[src/rtl/gpio_div_bridge_pkg.sv]
// Shared constants and types for the GPIO-to-divider bridge: chunk indices,
// control/status bit positions and the FSM state encoding.
package gpio_div_pkg;

    localparam int unsigned DEF_CHUNK_W     = 32;
    localparam int unsigned DEF_DATA_W      = 64;
    localparam int unsigned DEF_TIMEOUT_CYC = 256;
    localparam int unsigned DEF_CNT_W       = 16;

    // Write-side chunk indices (in_loc)
    localparam logic [31:0] LOC_A_LO = 32'd0;
    localparam logic [31:0] LOC_A_HI = 32'd1;
    localparam logic [31:0] LOC_B_LO = 32'd2;
    localparam logic [31:0] LOC_B_HI = 32'd3;

    // Read-side chunk indices (out_loc)
    localparam logic [31:0] LOC_Q_LO    = 32'd0;
    localparam logic [31:0] LOC_Q_HI    = 32'd1;
    localparam logic [31:0] LOC_R_LO    = 32'd2;
    localparam logic [31:0] LOC_R_HI    = 32'd3;
    localparam logic [31:0] LOC_RD_A_LO = 32'd4;
    localparam logic [31:0] LOC_RD_B_LO = 32'd5;

    localparam int unsigned CTRL_START = 0;
    localparam int unsigned CTRL_WR    = 1;
    localparam int unsigned CTRL_CLR   = 2;

    localparam int unsigned ST_BUSY    = 0;
    localparam int unsigned ST_DONE    = 1;
    localparam int unsigned ST_DBZ     = 2;
    localparam int unsigned ST_TMO     = 3;
    localparam int unsigned ST_FSM_LSB = 4;
    localparam int unsigned ST_CNT_LSB = 16;

    typedef enum logic [2:0] {
        S_IDLE = 3'd0,
        S_RUN  = 3'd1,
        S_DONE = 3'd2,
        S_ERR  = 3'd3
    } fsm_t;

endpackage

[src/rtl/gpio_div_bridge_if.sv]
// Handshake and operand/result bus between the bridge (master) and the
// sequential divider core (slave).
interface gpio_div_core_if #(
    parameter int unsigned DATA_W = 64
);
    logic [DATA_W-1:0] core_a;
    logic [DATA_W-1:0] core_b;
    logic              core_start;
    logic              core_abort;
    logic              core_done;
    logic [DATA_W-1:0] core_q;
    logic [DATA_W-1:0] core_r;

    modport master (
        output core_a, core_b, core_start, core_abort,
        input  core_done, core_q, core_r
    );

    modport slave (
        input  core_a, core_b, core_start, core_abort,
        output core_done, core_q, core_r
    );
endinterface

[src/rtl/gpio_div_bridge_ctrl_edge_det.sv]
// N-bit rising-edge detector: a bit fires for one cycle when it was 0 on the
// previous clock and is 1 now.
module ctrl_edge_det #(
    parameter int unsigned N = 3
) (
    input  logic         clk,
    input  logic         reset,
    input  logic [N-1:0] i_sig,
    output logic [N-1:0] o_rise
);
    logic [N-1:0] r_prev;

    always_ff @(posedge clk) begin
        if (reset) r_prev <= '0;
        else       r_prev <= i_sig;
    end

    assign o_rise = i_sig & ~r_prev;
endmodule

[src/rtl/gpio_div_bridge.sv]
// GPIO bridge to a 64-bit sequential divider: assembles operands from 32-bit
// chunks, launches the core with a watchdog, and serves results back.
module gpio_div_bridge
    import gpio_div_pkg::*;
#(
    parameter int unsigned CHUNK_W     = DEF_CHUNK_W,
    parameter int unsigned DATA_W      = DEF_DATA_W,
    parameter int unsigned TIMEOUT_CYC = DEF_TIMEOUT_CYC,
    parameter int unsigned CNT_W       = DEF_CNT_W
) (
    input  logic               clk,
    input  logic               reset,
    input  logic [CHUNK_W-1:0] in_loc,
    input  logic [CHUNK_W-1:0] in_val,
    input  logic [CHUNK_W-1:0] ctrl_reg,
    input  logic [CHUNK_W-1:0] out_loc,
    output logic [CHUNK_W-1:0] out_val,
    output logic [CHUNK_W-1:0] state_reg,
    gpio_div_core_if.master    core
);
    localparam int unsigned     WD_W    = $clog2(TIMEOUT_CYC);
    localparam logic [WD_W-1:0] WD_LAST = WD_W'(TIMEOUT_CYC - 1);

    fsm_t               r_state, w_next;
    logic [2:0]         w_rise;
    logic               w_clr, w_start, w_wr;
    logic               w_launch, w_dbz_err, w_finish, w_expire, w_abort, w_wr_en;
    logic [DATA_W-1:0]  r_a, r_b, r_q, r_r;
    logic               r_done, r_dbz, r_tmo;
    logic [WD_W-1:0]    r_wd;
    logic [CNT_W-1:0]   r_cnt;
    logic               r_start_p, r_abort_p;
    logic [CHUNK_W-1:0] r_out, w_rd, w_status;
    logic               w_unused;

    ctrl_edge_det #(.N(3)) u_edge (
        .clk    (clk),
        .reset  (reset),
        .i_sig  (ctrl_reg[2:0]),
        .o_rise (w_rise)
    );

    assign w_clr    = w_rise[CTRL_CLR];
    assign w_start  = w_rise[CTRL_START];
    assign w_wr     = w_rise[CTRL_WR];
    assign w_unused = ^ctrl_reg[CHUNK_W-1:3];

    always_ff @(posedge clk) begin
        if (reset) r_state <= S_IDLE;
        else       r_state <= w_next;
    end

    // Clear outranks everything; a start consumes the cycle so a coincident write is dropped.
    always_comb begin
        w_next    = r_state;
        w_launch  = 1'b0;
        w_dbz_err = 1'b0;
        w_finish  = 1'b0;
        w_expire  = 1'b0;
        w_abort   = 1'b0;
        w_wr_en   = 1'b0;
        if (w_clr) begin
            w_next  = S_IDLE;
            w_abort = (r_state == S_RUN);
        end else begin
            case (r_state)
                S_RUN: begin
                    if (core.core_done) begin
                        w_finish = 1'b1;
                        w_next   = S_DONE;
                    end else if (r_wd == WD_LAST) begin
                        w_expire = 1'b1;
                        w_abort  = 1'b1;
                        w_next   = S_ERR;
                    end
                end
                default: begin
                    if (w_start) begin
                        if (r_b == '0) begin
                            w_dbz_err = 1'b1;
                            w_next    = S_ERR;
                        end else begin
                            w_launch = 1'b1;
                            w_next   = S_RUN;
                        end
                    end else if (w_wr) begin
                        w_wr_en = 1'b1;
                    end
                end
            endcase
        end
    end

    always_ff @(posedge clk) begin
        if (reset) begin
            r_a       <= '0;
            r_b       <= '0;
            r_q       <= '0;
            r_r       <= '0;
            r_done    <= 1'b0;
            r_dbz     <= 1'b0;
            r_tmo     <= 1'b0;
            r_wd      <= '0;
            r_cnt     <= '0;
            r_start_p <= 1'b0;
            r_abort_p <= 1'b0;
            r_out     <= '0;
        end else begin
            r_start_p <= w_launch;
            r_abort_p <= w_abort;
            r_out     <= w_rd;
            if (w_finish) r_cnt <= r_cnt + CNT_W'(1);
            if (w_clr) begin
                r_a    <= '0;
                r_b    <= '0;
                r_q    <= '0;
                r_r    <= '0;
                r_done <= 1'b0;
                r_dbz  <= 1'b0;
                r_tmo  <= 1'b0;
                r_wd   <= '0;
            end else begin
                if (w_launch || w_dbz_err) begin
                    r_done <= 1'b0;
                    r_tmo  <= 1'b0;
                    r_dbz  <= w_dbz_err;
                end
                if (w_launch)              r_wd <= '0;
                else if (r_state == S_RUN) r_wd <= r_wd + WD_W'(1);
                if (w_finish) begin
                    r_q    <= core.core_q;
                    r_r    <= core.core_r;
                    r_done <= 1'b1;
                end
                if (w_expire) r_tmo <= 1'b1;
                if (w_wr_en) begin
                    case (in_loc)
                        LOC_A_LO: r_a[CHUNK_W-1:0]      <= in_val;
                        LOC_A_HI: r_a[DATA_W-1:CHUNK_W] <= in_val;
                        LOC_B_LO: r_b[CHUNK_W-1:0]      <= in_val;
                        LOC_B_HI: r_b[DATA_W-1:CHUNK_W] <= in_val;
                        default: ;
                    endcase
                end
            end
        end
    end

    always_comb begin
        w_rd = '0;
        case (out_loc)
            LOC_Q_LO:    w_rd = r_q[CHUNK_W-1:0];
            LOC_Q_HI:    w_rd = r_q[DATA_W-1:CHUNK_W];
            LOC_R_LO:    w_rd = r_r[CHUNK_W-1:0];
            LOC_R_HI:    w_rd = r_r[DATA_W-1:CHUNK_W];
            LOC_RD_A_LO: w_rd = r_a[CHUNK_W-1:0];
            LOC_RD_B_LO: w_rd = r_b[CHUNK_W-1:0];
            default:     w_rd = '0;
        endcase
    end

    always_comb begin
        w_status                       = '0;
        w_status[ST_BUSY]              = (r_state == S_RUN);
        w_status[ST_DONE]              = r_done;
        w_status[ST_DBZ]               = r_dbz;
        w_status[ST_TMO]               = r_tmo;
        w_status[ST_FSM_LSB +: 3]      = r_state;
        w_status[ST_CNT_LSB +: CNT_W]  = r_cnt;
    end

    assign out_val         = r_out;
    assign state_reg       = w_status;
    assign core.core_a     = r_a;
    assign core.core_b     = r_b;
    assign core.core_start = r_start_p;
    assign core.core_abort = r_abort_p;
endmodule
[src/flat_wrapper.sv]
// flat-port wrapper written by rule: the top's interface ports become plain ports
module gpio_div_bridge_flat import gpio_div_pkg::*;
#(
    parameter int unsigned CHUNK_W     = DEF_CHUNK_W,
    parameter int unsigned DATA_W      = DEF_DATA_W,
    parameter int unsigned TIMEOUT_CYC = DEF_TIMEOUT_CYC,
    parameter int unsigned CNT_W       = DEF_CNT_W
)
  (clk, reset, in_loc, in_val, ctrl_reg, out_loc, out_val, state_reg, core_core_a, core_core_b, core_core_start, core_core_abort, core_core_done, core_core_q, core_core_r);
  gpio_div_core_if #(.DATA_W(DATA_W)) core_i ();
  input  logic clk;
  input  logic reset;
  input  logic [CHUNK_W-1:0] in_loc;
  input  logic [CHUNK_W-1:0] in_val;
  input  logic [CHUNK_W-1:0] ctrl_reg;
  input  logic [CHUNK_W-1:0] out_loc;
  output logic [CHUNK_W-1:0] out_val;
  output logic [CHUNK_W-1:0] state_reg;
  output wire logic [$bits(core_i.core_a)-1:0] core_core_a;
  output wire logic [$bits(core_i.core_b)-1:0] core_core_b;
  output wire logic [$bits(core_i.core_start)-1:0] core_core_start;
  output wire logic [$bits(core_i.core_abort)-1:0] core_core_abort;
  input wire logic [$bits(core_i.core_done)-1:0] core_core_done;
  input wire logic [$bits(core_i.core_q)-1:0] core_core_q;
  input wire logic [$bits(core_i.core_r)-1:0] core_core_r;
  assign core_core_a = core_i.core_a;
  assign core_core_b = core_i.core_b;
  assign core_core_start = core_i.core_start;
  assign core_core_abort = core_i.core_abort;
  assign core_i.core_done = core_core_done;
  assign core_i.core_q = core_core_q;
  assign core_i.core_r = core_core_r;
  gpio_div_bridge #(.CHUNK_W(CHUNK_W), .DATA_W(DATA_W), .TIMEOUT_CYC(TIMEOUT_CYC), .CNT_W(CNT_W)) u_core (.clk(clk), .reset(reset), .in_loc(in_loc), .in_val(in_val), .ctrl_reg(ctrl_reg), .out_loc(out_loc), .out_val(out_val), .state_reg(state_reg), .core(core_i));
endmodule
[config.mk]
export PLATFORM = ihp-sg13g2
export DESIGN_NAME = gpio_div_bridge_flat
export DESIGN_NICKNAME = d
export VERILOG_FILES = /design/src/rtl/gpio_div_bridge_pkg.sv /design/src/rtl/gpio_div_bridge_if.sv /design/src/rtl/gpio_div_bridge_ctrl_edge_det.sv /design/src/rtl/gpio_div_bridge.sv /design/src/flat_wrapper.sv
export SDC_FILE = /design/constraint.sdc
export NUM_CORES = 1
export LEC_CHECK = 0
export BUFFER_PORTS_ARGS = -buffer_cell sg13g2_buf_2
export CAP_MARGIN = 20
export CORE_MARGIN = 17
export CORE_UTILIZATION = 49
export DETAILED_ROUTE_END_ITERATION = 10
export PLACE_DENSITY = 0.77
export REMOVE_ABC_BUFFERS = 1
export SYNTH_ARGS = -nofsm -noshare
export SYNTH_HDL_FRONTEND = slang
export SYNTH_HIERARCHICAL = 1
export SYNTH_SLANG_ARGS = --single-unit
export TNS_END_PERCENT = 20
[constraint.sdc]
create_clock -name clk -period 1.6 [get_ports clk]
set_input_delay 0.32 -clock clk [delete_from_list [all_inputs] [get_ports clk]]
set_output_delay 0.32 -clock clk [all_outputs]
set_load 0.01 [all_outputs]
==> results of run 1 <==
flip-flops by register name (all words and copies together), names as in the netlist, 2 cells and up:
register	flops
u_core/r_cnt	16
u_core/r_wd	8
u_core/core.core_b	64
u_core/u_edge/r_prev	3
u_core/core.core_a	64
u_core/r_q	64
u_core/out_val	32
u_core/r_r	64
u_core/r_state	2
metrics by stage:
stage / power, mW / cells / hold WS (ps) / instance area, µm²
finish: 19.1 / 2410 / 158 / 38300
global route: 19.5 / 2410 / 122 / 38300
CTS: 19.1 / 2410 / 130 / 38300
detailed placement: 11.9 / 2352 / 286 / 35900
global placement: 11.9 / 2352 / 280 / 35900
floorplan: 11.4 / 1710 / 276 / 29600
cell usage in the layout, fill, tap and decap left out, drive strengths merged, types with 2 or more instances in the layout:
cell type  instances
buf              700
dfrbpq           322
tiehi            322
nand2            271
mux2             190
and2             170
a21oi            153
nor2              56
a22oi             35
nor4              31
inv               23
nor3              20
nor2b             18
nand4             15
xnor2             13
nand3             12
a221oi            11
xor2              10
tielo             10
mux4               7
or4                4
nand2b             4
o21ai              4
nand3b             3
or2                2
and4               2
logic make-up after synthesis:
logic type | after synthesis | share of synthesized area, %
other | 3 | 0.0767
xor gates and xnor gates | 23 | 1.18
muxes | 197 | 13.1
and+or+nand+nor | 609 | 18.4
DFF | 322 | 55.6
buffers and inverters | 153 | 4.48
AOI/OAI and AO/OA | 204 | 7.16
power by group:
group	total [mW]	internal, mW	switching, mW
Combinational	0.863	0.384	0.479
Sequential	11.0	11.0	0.0178
Clock	7.28	4.83	2.45
worst min-delay path by stage:
stage | start | endpoint | slack, ps | depth (start not counted)
finish | ctrl_reg[0] | u_core/u_edge/r_prev[0] | 160 | 2
global route | ctrl_reg[0] | u_core/u_edge/r_prev[0] | 120 | 2
CTS | ctrl_reg[0] | u_core/u_edge/r_prev[0] | 130 | 2
detailed placement | u_core/r_q[19] | u_core/r_q[19] | 290 | 2
global placement | u_core/r_q[29] | u_core/r_q[29] | 280 | 2
floorplan | u_core/r_q[0] | u_core/r_q[0] | 280 | 2
per-layer routing:
metal | global-route usage, % | up-vias | routed length [µm]
Metal1 | - | 6849 | -
Metal2 | 30.9 | 6073 | 39000
Metal3 | 20.0 | 339 | 32900
Metal4 | 0.114 | 4 | 2080
Metal5 | 0 | - | 26
final cells by class:
| class | instances | share of cell area (%) |
|---|---|---|
| Clock buffer | 58 | 6.35 |
| Inverter | 23 | 0.327 |
| Multi-Input combinational cell | 1033 | 29.6 |
| Sequential cell | 322 | 41.2 |
| Tie cell | 332 | 6.29 |
| Timing Repair Buffer | 642 | 16.3 |
==> key figures, run 1 <==
Clocking
  – Cts bufs inserted: 50
  – Root buffer cell: buf_8
  – CTS tree: built
  – H-tree levels: 3
  – # clock sinks: 322
  – Worst-Skew Late Latency: 320 ps
  – CTS Hold Bufs: 0
  – Resize count post-CTS: 0
  – CTS clock-pin slew for the worst setup and hold paths: 30 ps
  – Max clock buf depth: 3
  – Total setup buffers inserted after CTS: 0

Routing
  – DRT antenna net count: 0
  – Initial DRT Pass Iterations: 5
  – Routed wire per std cell: 30.7 µm
  – Vias: 13300
  – Drt first-iter violations: 784
  – Remaining DRCs: 0
  – Routed Wire Length: 74000 µm
  – Vias/cell: 5.50

Global route
  – GRT Total Usage: 12.4%
  – Vias in the first global route: 13600
  – Grt ovf: 0
  – First-pass GRT wire length: 107000 µm
  – Initial antenna violation count: 0
  – Largest net degree at the start of global routing: 9

Floorplanning
  – FP Rows: 63
  – Die Footprint: 75400 µm²
  – Num ports: 453
  – Die Height: 275 µm
  – # Taps: 0
  – Starting Density: 49.6%
  – Die width: 275 µm
  – Core ar.: 57200 µm²

Setup path
  – Crit-path slowest cell: nand4_1
  – Crit-path max cell delay: 220 ps
  – FF-to-FF Start: u_core/u_edge/r_prev[2]
  – Worst Path Required: 1800 ps
  – Cell mode on critical path: nand4_1
  – Critical path, cell by cell: nor2b_1 > nor4_2 > nand4_1 > nor2_2 > nand4_1 > buf_1 > buf_4 > mux2_1
  – Worst reg-to-reg path cell count: 8
  – Worst Setup SP: u_core/u_edge/r_prev[2]
  – CP delay by family, top: simple AND/OR/NAND/NOR gates
  – CP Depth: 8
  – CP Class: flop to flop
  – Critical Path AT: 1710 ps
  – CP Launch Type: flop
  – Crit path buf inv count: 2
  – Worst setup endpoint: u_core/core.core_a[55]
  – Crit end category: flop
  – Worst Path Max Fanout: 6
  – Worst R2R Setup Slack: 90 ps
  – Critical R2R Capture: u_core/core.core_a[55]

Synth
  – Syn Inst Count: 1511
  – Post-synth top cells: dfrbpq_1, nand2_1, mux2_1, and2_1, a21oi_1
  – Main synth FF type: dfrbpq_1
  – Area share of the largest cell type after synthesis: 55.6%
  – Seq/Total Area, Yosys: 55.6%
  – Mapped Area: 28400 µm²
  – Syn avg cell area: 18.8 µm²
  – Most common cell in the netlist: dfrbpq_1
  – Netlist cell types: 36
  – Synth Register Bits: 322
  – Ys Warns: 5
  – Synth area leaders: dfrbpq_1, mux2_1, nand2_1, and2_1, a21oi_1
  – Cell taking the most area after synthesis: dfrbpq_1

STA
  – Final-report max-slew violation count: 0
  – Final setup viols: 0
  – Final Skew: 6.50 ps
  – Slew HR: 87.0%
  – Final hold violation count: 0
  – Pin slew with the least headroom to its limit: 326 ps
  – Max-fanout violation count: 0
  – Final critical-path required period: 1510 ps
  – Fin crit share: 94.5%
  – Fin worst setup slack: 88.1 ps
  – Post-route setup TNS: 0 ps
  – RSZ-0062 raised after global routing: false
  – F_max: 661 MHz

Finish
  – Nets@finish: 2663
  – Seq. cell area: 15800 µm²
  – Fillers: 2728
  – Final Core Density: 67.1%
  – Multi-input combinational cell area: 11400 µm²
  – Antenna Cells: 0
  – Fraction of layout cells with a size suffix above 1: 25.4%
  – P&R area growth vs syn: 35.1%

Placement
  – DP Worst Slack: -139 ps
  – Gpl congestion: 0.608
  – DP HPWL: 61100 µm
  – PortBufs: 413

Run
  – Max cap viols: 0

Power and ir drop
  – Cell leakage power: 1440 nW
  – Worst vdd ir: 17.8 mV
  – Pwr/cell area: 499 nW/µm²

Outcome
  – Status: finished clean

Hold path
  – Tightest Hold Check Type: input pin to flop
Power figures use the tool's default switching activity.
==> run 2, diff against run 1 <==
--- a/config.mk
+++ b/config.mk
@@ -7,6 +7,7 @@
 export LEC_CHECK = 0
 export BUFFER_PORTS_ARGS = -buffer_cell sg13g2_buf_2
 export CAP_MARGIN = 20
+export CORE_ASPECT_RATIO = 1.4
 export CORE_MARGIN = 17
 export CORE_UTILIZATION = 49
 export DETAILED_ROUTE_END_ITERATION = 10
==> run 2 against run 1 <==
Routed wire length is 2.4% lower. Sequential cell count stayed put. Clock skew is 0.95 ps higher. Non-clock buffer count is 13 lower. Critical path depth is 3 higher. Core utilization is 0.56 points higher. Sequential power hardly changed. Count of clock-buffer cells in the layout stayed put. Cell count is 0.54% lower. Combinational power is 3.4% lower. Power is 2.3% higher. Worst setup slack worse by 14 ps.
==> key figures, run 2 (same netlist as run 1, synthesis figures left out) <==
Setup path
  – CP Launch Type: input pin (was flop)
  – CP Class: input pin to flop (was flop to flop)
  – Worst reg-to-reg path cell count: 8 (unchanged)
  – Worst R2R Setup Slack: 160 ps (was 90 ps)
  – Crit path buf inv count: 6 (was 2)
  – Crit end category: flop (unchanged)
  – CP Depth: 11 (was 8)
  – Cell mode on critical path: buf_8 (was nand4_1)
  – CP delay by family, top: buffers and inverters (was simple AND/OR/NAND/NOR gates)
  – Crit-path slowest cell: buf_1 (was nand4_1)
  – Crit-path max cell delay: 250 ps (was 220 ps)
  – Worst Path Required: 1740 ps (was 1800 ps)
  – Critical Path AT: 1670 ps (was 1710 ps)
  – Worst Path Max Fanout: 8 (was 6)
  – Critical path, cell by cell: buf_2 > nor4_1 > nand4_1 > buf_2 > nor3_2 > buf_8 > nand2_2 > buf_8 > buf_8 > buf_1 > nor2_2 (was nor2b_1 > nor4_2 > nand4_1 > nor2_2 > nand4_1 > buf_1 > buf_4 > mux2_1)

Floorplanning
  – Starting Density: 50.0% (was 49.6%)
  – Die Height: 319 µm (was 275 µm)
  – # Taps: 0 (unchanged)
  – FP Rows: 74 (was 63)
  – Die width: 237 µm (was 275 µm)
  – Core ar.: 56800 µm² (was 57200 µm²)
  – Die Footprint: 75700 µm² (was 75400 µm²)
  – Num ports: 453 (unchanged)

STA
  – Pin slew with the least headroom to its limit: 354 ps (was 326 ps)
  – Final-report max-slew violation count: 0 (unchanged)
  – RSZ-0062 raised after global routing: false (unchanged)
  – Final hold violation count: 0 (unchanged)
  – Post-route setup TNS: 0 ps (unchanged)
  – Slew HR: 85.9% (was 87.0%)
  – Final Skew: 7.45 ps (was 6.50 ps)
  – F_max: 655 MHz (was 661 MHz)
  – Fin crit share: 95.4% (was 94.5%)
  – Final critical-path required period: 1530 ps (was 1510 ps)
  – Final setup viols: 0 (unchanged)
  – Hold_ws: 208 ps (was 158 ps)
  – Max-fanout violation count: 0 (unchanged)

Clocking
  – Cts bufs inserted: 50 (unchanged)
  – CTS tree: built (unchanged)
  – # clock sinks: 322 (unchanged)
  – H-tree levels: 3 (unchanged)
  – CTS clock-pin slew for the worst setup and hold paths: 30 ps (about the same)
  – Root buffer cell: buf_16 (was buf_8)
  – CTS Hold Bufs: 0 (unchanged)
  – Max clock buf depth: 3 (unchanged)
  – Worst-Skew Late Latency: 270 ps (was 320 ps)

Run
  – Max cap viols: 0 (unchanged)

Global route
  – Initial antenna violation count: 0 (unchanged)
  – GRT Total Usage: 12.2% (was 12.4%)
  – Vias in the first global route: 13400 (was 13600)
  – First-pass GRT wire length: 104000 µm (was 107000 µm)
  – Largest net degree at the start of global routing: 9 (unchanged)
  – Grt ovf: 0 (unchanged)

Finish
  – Antenna Cells: 0 (unchanged)
  – Nets@finish: 2650 (was 2663)
  – Final Core Density: 67.6% (was 67.1%)
  – Fraction of layout cells with a size suffix above 1: 25.2% (was 25.4%)
  – Most common cell after layout, fill and taps aside: buf_2 (unchanged)
  – P&R area growth vs syn: 35.4% (was 35.1%)
  – Most frequent cells in the layout: buf_2, dfrbpq_1, tiehi, nand2_1, mux2_1 (unchanged)

Power and ir drop
  – P_sw: 2.97 mW (was 2.95 mW)
  – Clock share of power: 39.6% (was 38.1%)
  – Internal power: 16.6 mW (was 16.2 mW)
  – Cell leakage power: 1420 nW (was 1440 nW)
  – Comb power frac: 4.3% (was 4.5%)
  – Power, Total: 19.6 mW (was 19.1 mW)
  – Sw frac: 15.2% (was 15.4%)
  – Share of total power in sequential cells: 56.2% (was 57.4%)
  – Pwr/cell area: 510 nW/µm² (was 499 nW/µm²)
  – Worst vdd ir: 9.74 mV (was 17.8 mV)

Hold path
  – Hold Path Depth: 2 (unchanged)
  – Tightest Hold Check Type: input pin to flop (unchanged)

Outcome
  – Status: finished clean (unchanged)

Placement
  – PortBufs: 413 (unchanged)
  – DP HPWL: 59100 µm (was 61100 µm)
  – Gpl congestion: 0.582 (was 0.608)

Routing
  – Vias/cell: 5.45 (was 5.50)
  – Vias: 13100 (was 13300)
  – Routed wire per std cell: 30.1 µm (was 30.7 µm)
  – Initial DRT Pass Iterations: 4 (was 5)
  – Drt first-iter violations: 769 (was 784)
  – Remaining DRCs: 0 (unchanged)
  – Routed Wire Length: 72200 µm (was 74000 µm)
  – DRT antenna net count: 0 (unchanged)
## run 2: cell count changes in the layout (fill, tap and decap cells not counted), moves of 3 or more
cell / previous run / this run
buf_16: 52 / 60
buf_4: 31 / 25
nor4_2: 8 / 11
nor4_1: 23 / 20
buf_2: 448 / 441
buf_8: 35 / 28
## run 2: worst paths after layout
path	start	end
worst min-delay path	ctrl_reg[0]	u_core/u_edge/r_prev[0]
worst max-delay path	out_loc[29]	u_core/out_val[11]
worst min register to register	u_core/r_q[19]	u_core/r_q[19]
worst max register to register	u_core/u_edge/r_prev[1]	u_core/core.core_b[59]
## run 2: worst reg2reg max path: cells and delay by family (launching register included)
kind / cells / stage delay [ps]
buffers and inverters: 3 / 270
flip-flops: 1 / 170
multiplexers: 1 / 180
AND/OR/NAND/NOR: 4 / 690
## run 2: power groups by stage
stage	clock network [mW]	registers, mW	logic [mW]
after floorplan	0	11.1	0.334
after global placement	0	11.1	0.789
after detailed placement	0	11.1	0.808
after CTS	7.80	11.0	0.811
after global routing	8.09	11.0	0.912
final	7.75	11.0	0.834
## run 2: per-stage QoR
stage | std cells | instance area [µm²] | setup slack (ps)
finish | 2397 | 38400 | 74.4
global route | 2397 | 38400 | 1.16
CTS | 2395 | 38300 | 17.6
detailed placement | 2337 | 35700 | -228
global placement | 2330 | 35600 | -52.6
floorplan | 1710 | 29600 | -2130
## run 2: layout make-up
class                   count  area (µm²)
clock buffers              58        2630
inverters                  23         125
fillers                  2684       18400
repair buffers            629        6080
tie cells                 332        2410
flip-flops and latches    322       15800
multi-input cells        1033       11400
## run 2: layer usage
metal	track usage (%)	routed length, µm
Metal4	0.360	2230
Metal5	0	0
Metal2	31.2	39300
Metal3	18.4	30700
## run 2: what timing repair did
item / CTS / global route
endpoints found under the setup margin: 0 / 26
setup buffers: 0 / 2
resized for setup: 0 / 8
==> run 3, diff against run 2 <==
--- a/config.mk
+++ b/config.mk
@@ -10,6 +10,7 @@
 export CORE_ASPECT_RATIO = 1.4
 export CORE_MARGIN = 17
 export CORE_UTILIZATION = 49
+export CTS_BUF_LIST = sg13g2_buf_4 sg13g2_buf_8
 export DETAILED_ROUTE_END_ITERATION = 10
 export PLACE_DENSITY = 0.77
 export REMOVE_ABC_BUFFERS = 1
==> run 3 against run 2 <==
First-iteration DRC count is 1.2% lower. Largest cell class unchanged. Power is 16% lower. Count of clock-buffer cells in the layout is 1 lower. Clock power is 39% lower. Register-to-register slack hardly changed. Cell count hardly changed. Critical path type unchanged. Sequential cell count stayed put. Combinational power hardly changed. Core utilization is 2.3 points lower. Highest routed layer is now Metal5. Via count hardly changed. Maximum frequency is 1.2% lower.
==> key figures, run 3 (same netlist as run 1, synthesis figures left out) <==
Outcome
  – Status: finished clean (unchanged)

Placement
  – Placement Cell Area: 35700 µm² (unchanged)
  – DP HPWL: 59100 µm (unchanged)
  – DP Worst Slack: -228 ps (unchanged)
  – Gpl congestion: 0.582 (unchanged)
  – PortBufs: 413 (unchanged)
  – Placed cells: 2337 (unchanged)

Finish
  – Fillers: 2793 (was 2684)
  – Nets@finish: 2648 (was 2650)
  – Antenna Cells: 0 (unchanged)
  – Final Core Density: 65.4% (was 67.6%)
  – P&R area growth vs syn: 30.8% (was 35.4%)
  – Most common cell after layout, fill and taps aside: buf_2 (unchanged)
  – Fin cells: 2395 (was 2397)
  – Fraction of layout cells with a size suffix above 1: 25.2% (about the same)
  – Most frequent cells in the layout: buf_2, dfrbpq_1, tiehi, nand2_1, mux2_1 (unchanged)
  – Finished Cell Area: 37100 µm² (was 38400 µm²)

Clocking
  – CTS Hold Bufs: 0 (unchanged)
  – Cts bufs inserted: 50 (unchanged)
  – H-tree levels: 3 (unchanged)
  – Worst-Skew Late Latency: 300 ps (was 270 ps)
  – CTS clock-pin slew for the worst setup and hold paths: 30 ps (about the same)
  – # clock sinks: 322 (unchanged)
  – Root buffer cell: buf_8 (was buf_16)
  – Max clock buf depth: 3 (unchanged)
  – CTS tree: built (unchanged)

Global route
  – Grt ovf: 0 (unchanged)
  – Metal3 usage: 18.2% (was 18.4%)
  – Largest net degree at the start of global routing: 9 (unchanged)
  – Metal2 Usage GRT: 30.9% (was 31.2%)
  – GR Layer Usage Metal4: 0.360% (unchanged)
  – Initial antenna violation count: 0 (unchanged)
  – Vias in the first global route: 13300 (was 13400)
  – First-pass GRT wire length: 103000 µm (was 104000 µm)
  – GRT Total Usage: 12.1% (was 12.2%)
  – Global routing's busiest layer: Metal2 (unchanged)

Routing
  – Initial DRT Pass Iterations: 5 (was 4)
  – Routed Wire Length: 71800 µm (was 72200 µm)
  – Remaining DRCs: 0 (unchanged)
  – DRT antenna net count: 0 (unchanged)
  – Drt first-iter violations: 760 (was 769)
  – Vias: 13100 (about the same)
  – Routed wire per std cell: 30.0 µm (was 30.1 µm)
  – Vias/cell: 5.46 (was 5.45)

Floorplanning
  – Starting Density: 50.0% (unchanged)
  – Die width: 237 µm (unchanged)
  – Core ar.: 56800 µm² (unchanged)
  – Num ports: 453 (unchanged)
  – Die Height: 319 µm (unchanged)
  – # Taps: 0 (unchanged)
  – FP Rows: 74 (unchanged)
  – Die Footprint: 75700 µm² (unchanged)

Run
  – Max cap viols: 0 (unchanged)

STA
  – Fin crit share: 96.5% (was 95.4%)
  – Final setup viols: 0 (unchanged)
  – Final critical-path required period: 1540 ps (was 1530 ps)
  – Max-fanout violation count: 0 (unchanged)
  – Final Skew: 8.72 ps (was 7.45 ps)
  – Post-route setup TNS: 0 ps (unchanged)
  – Final-report max-slew violation count: 0 (unchanged)
  – Pin slew with the least headroom to its limit: 330 ps (was 354 ps)
  – Final hold violation count: 0 (unchanged)
  – Hold_ws: 185 ps (was 208 ps)
  – Slew HR: 86.8% (was 85.9%)
  – F_max: 648 MHz (was 655 MHz)
  – Fin worst setup slack: 55.9 ps (was 74.4 ps)

Setup path
  – CP delay by family, top: simple AND/OR/NAND/NOR gates (was buffers and inverters)
  – Crit-path max cell delay: 260 ps (was 250 ps)
  – Crit-path slowest cell: nand4_1 (was buf_1)
  – Worst Path Max Fanout: 8 (unchanged)
  – Critical path, cell by cell: buf_2 > nor4_1 > nand4_1 > nor3_2 > buf_8 > nand2_2 > buf_8 > buf_8 > buf_1 > nor2_2 (was buf_2 > nor4_1 > nand4_1 > buf_2 > nor3_2 > buf_8 > nand2_2 > buf_8 > buf_8 > buf_1 > nor2_2)
  – Worst Path Required: 1770 ps (was 1740 ps)
  – CP Class: input pin to flop (unchanged)
  – Crit path buf inv count: 5 (was 6)
  – Cell mode on critical path: buf_8 (unchanged)
  – Critical Path AT: 1710 ps (was 1670 ps)
  – Crit end category: flop (unchanged)
  – CP Launch Type: input pin (unchanged)

Power and ir drop
  – Cell leakage power: 1450 nW (was 1420 nW)
  – Pwr/cell area: 445 nW/µm² (was 510 nW/µm²)
  – Worst vdd ir: 8.58 mV (was 9.74 mV)
  – Power, Total: 16.5 mW (was 19.6 mW)

Hold path
  – Tightest Hold Check Type: input pin to flop (unchanged)
## run 3: changes by cell type in the layout (fill, tap and decap cells not counted), sizes merged
cell,delta
inv,+1
buf,-3
## run 3: power breakdown
part,switching (mW),internal (mW)
sequential,0.0180,10.9
clock,2.07,2.63
combinational,0.467,0.365
## run 3: repair_timing
item | CTS | global route
setup buffers | 0 | 0
resized for setup | 0 | 8
setup endpoints to repair | 0 | 13
## run 3: metal layers
| layer | vias up | wire length, µm |
|---|---|---|
| Metal5 | - | 57 |
| Metal4 | 6 | 2190 |
| Metal3 | 299 | 30200 |
| Metal2 | 5954 | 39300 |
| Metal1 | 6819 | - |
## run 3: area by class of cell
class	count	area (µm²)	share of cell area, %
tie cells	332	2410	6.49
repair buffers	627	6060	16.3
inverters	23	125	0.337
clock inverters	1	18.1	0.0489
flip-flops and latches	322	15800	42.5
clock buffers	57	1340	3.62
multi-input cells	1033	11400	30.7
## run 3: path summary, 6_finish.rpt
kind,from,to,slack [ps],cells past startpoint
max,out_loc[29],u_core/out_val[11],60,10
min,ctrl_reg[0],u_core/u_edge/r_prev[0],180,2
max reg2reg,u_core/core.core_b[0],u_core/r_wd[3],160,7
min reg2reg,u_core/r_q[19],u_core/r_q[19],300,2
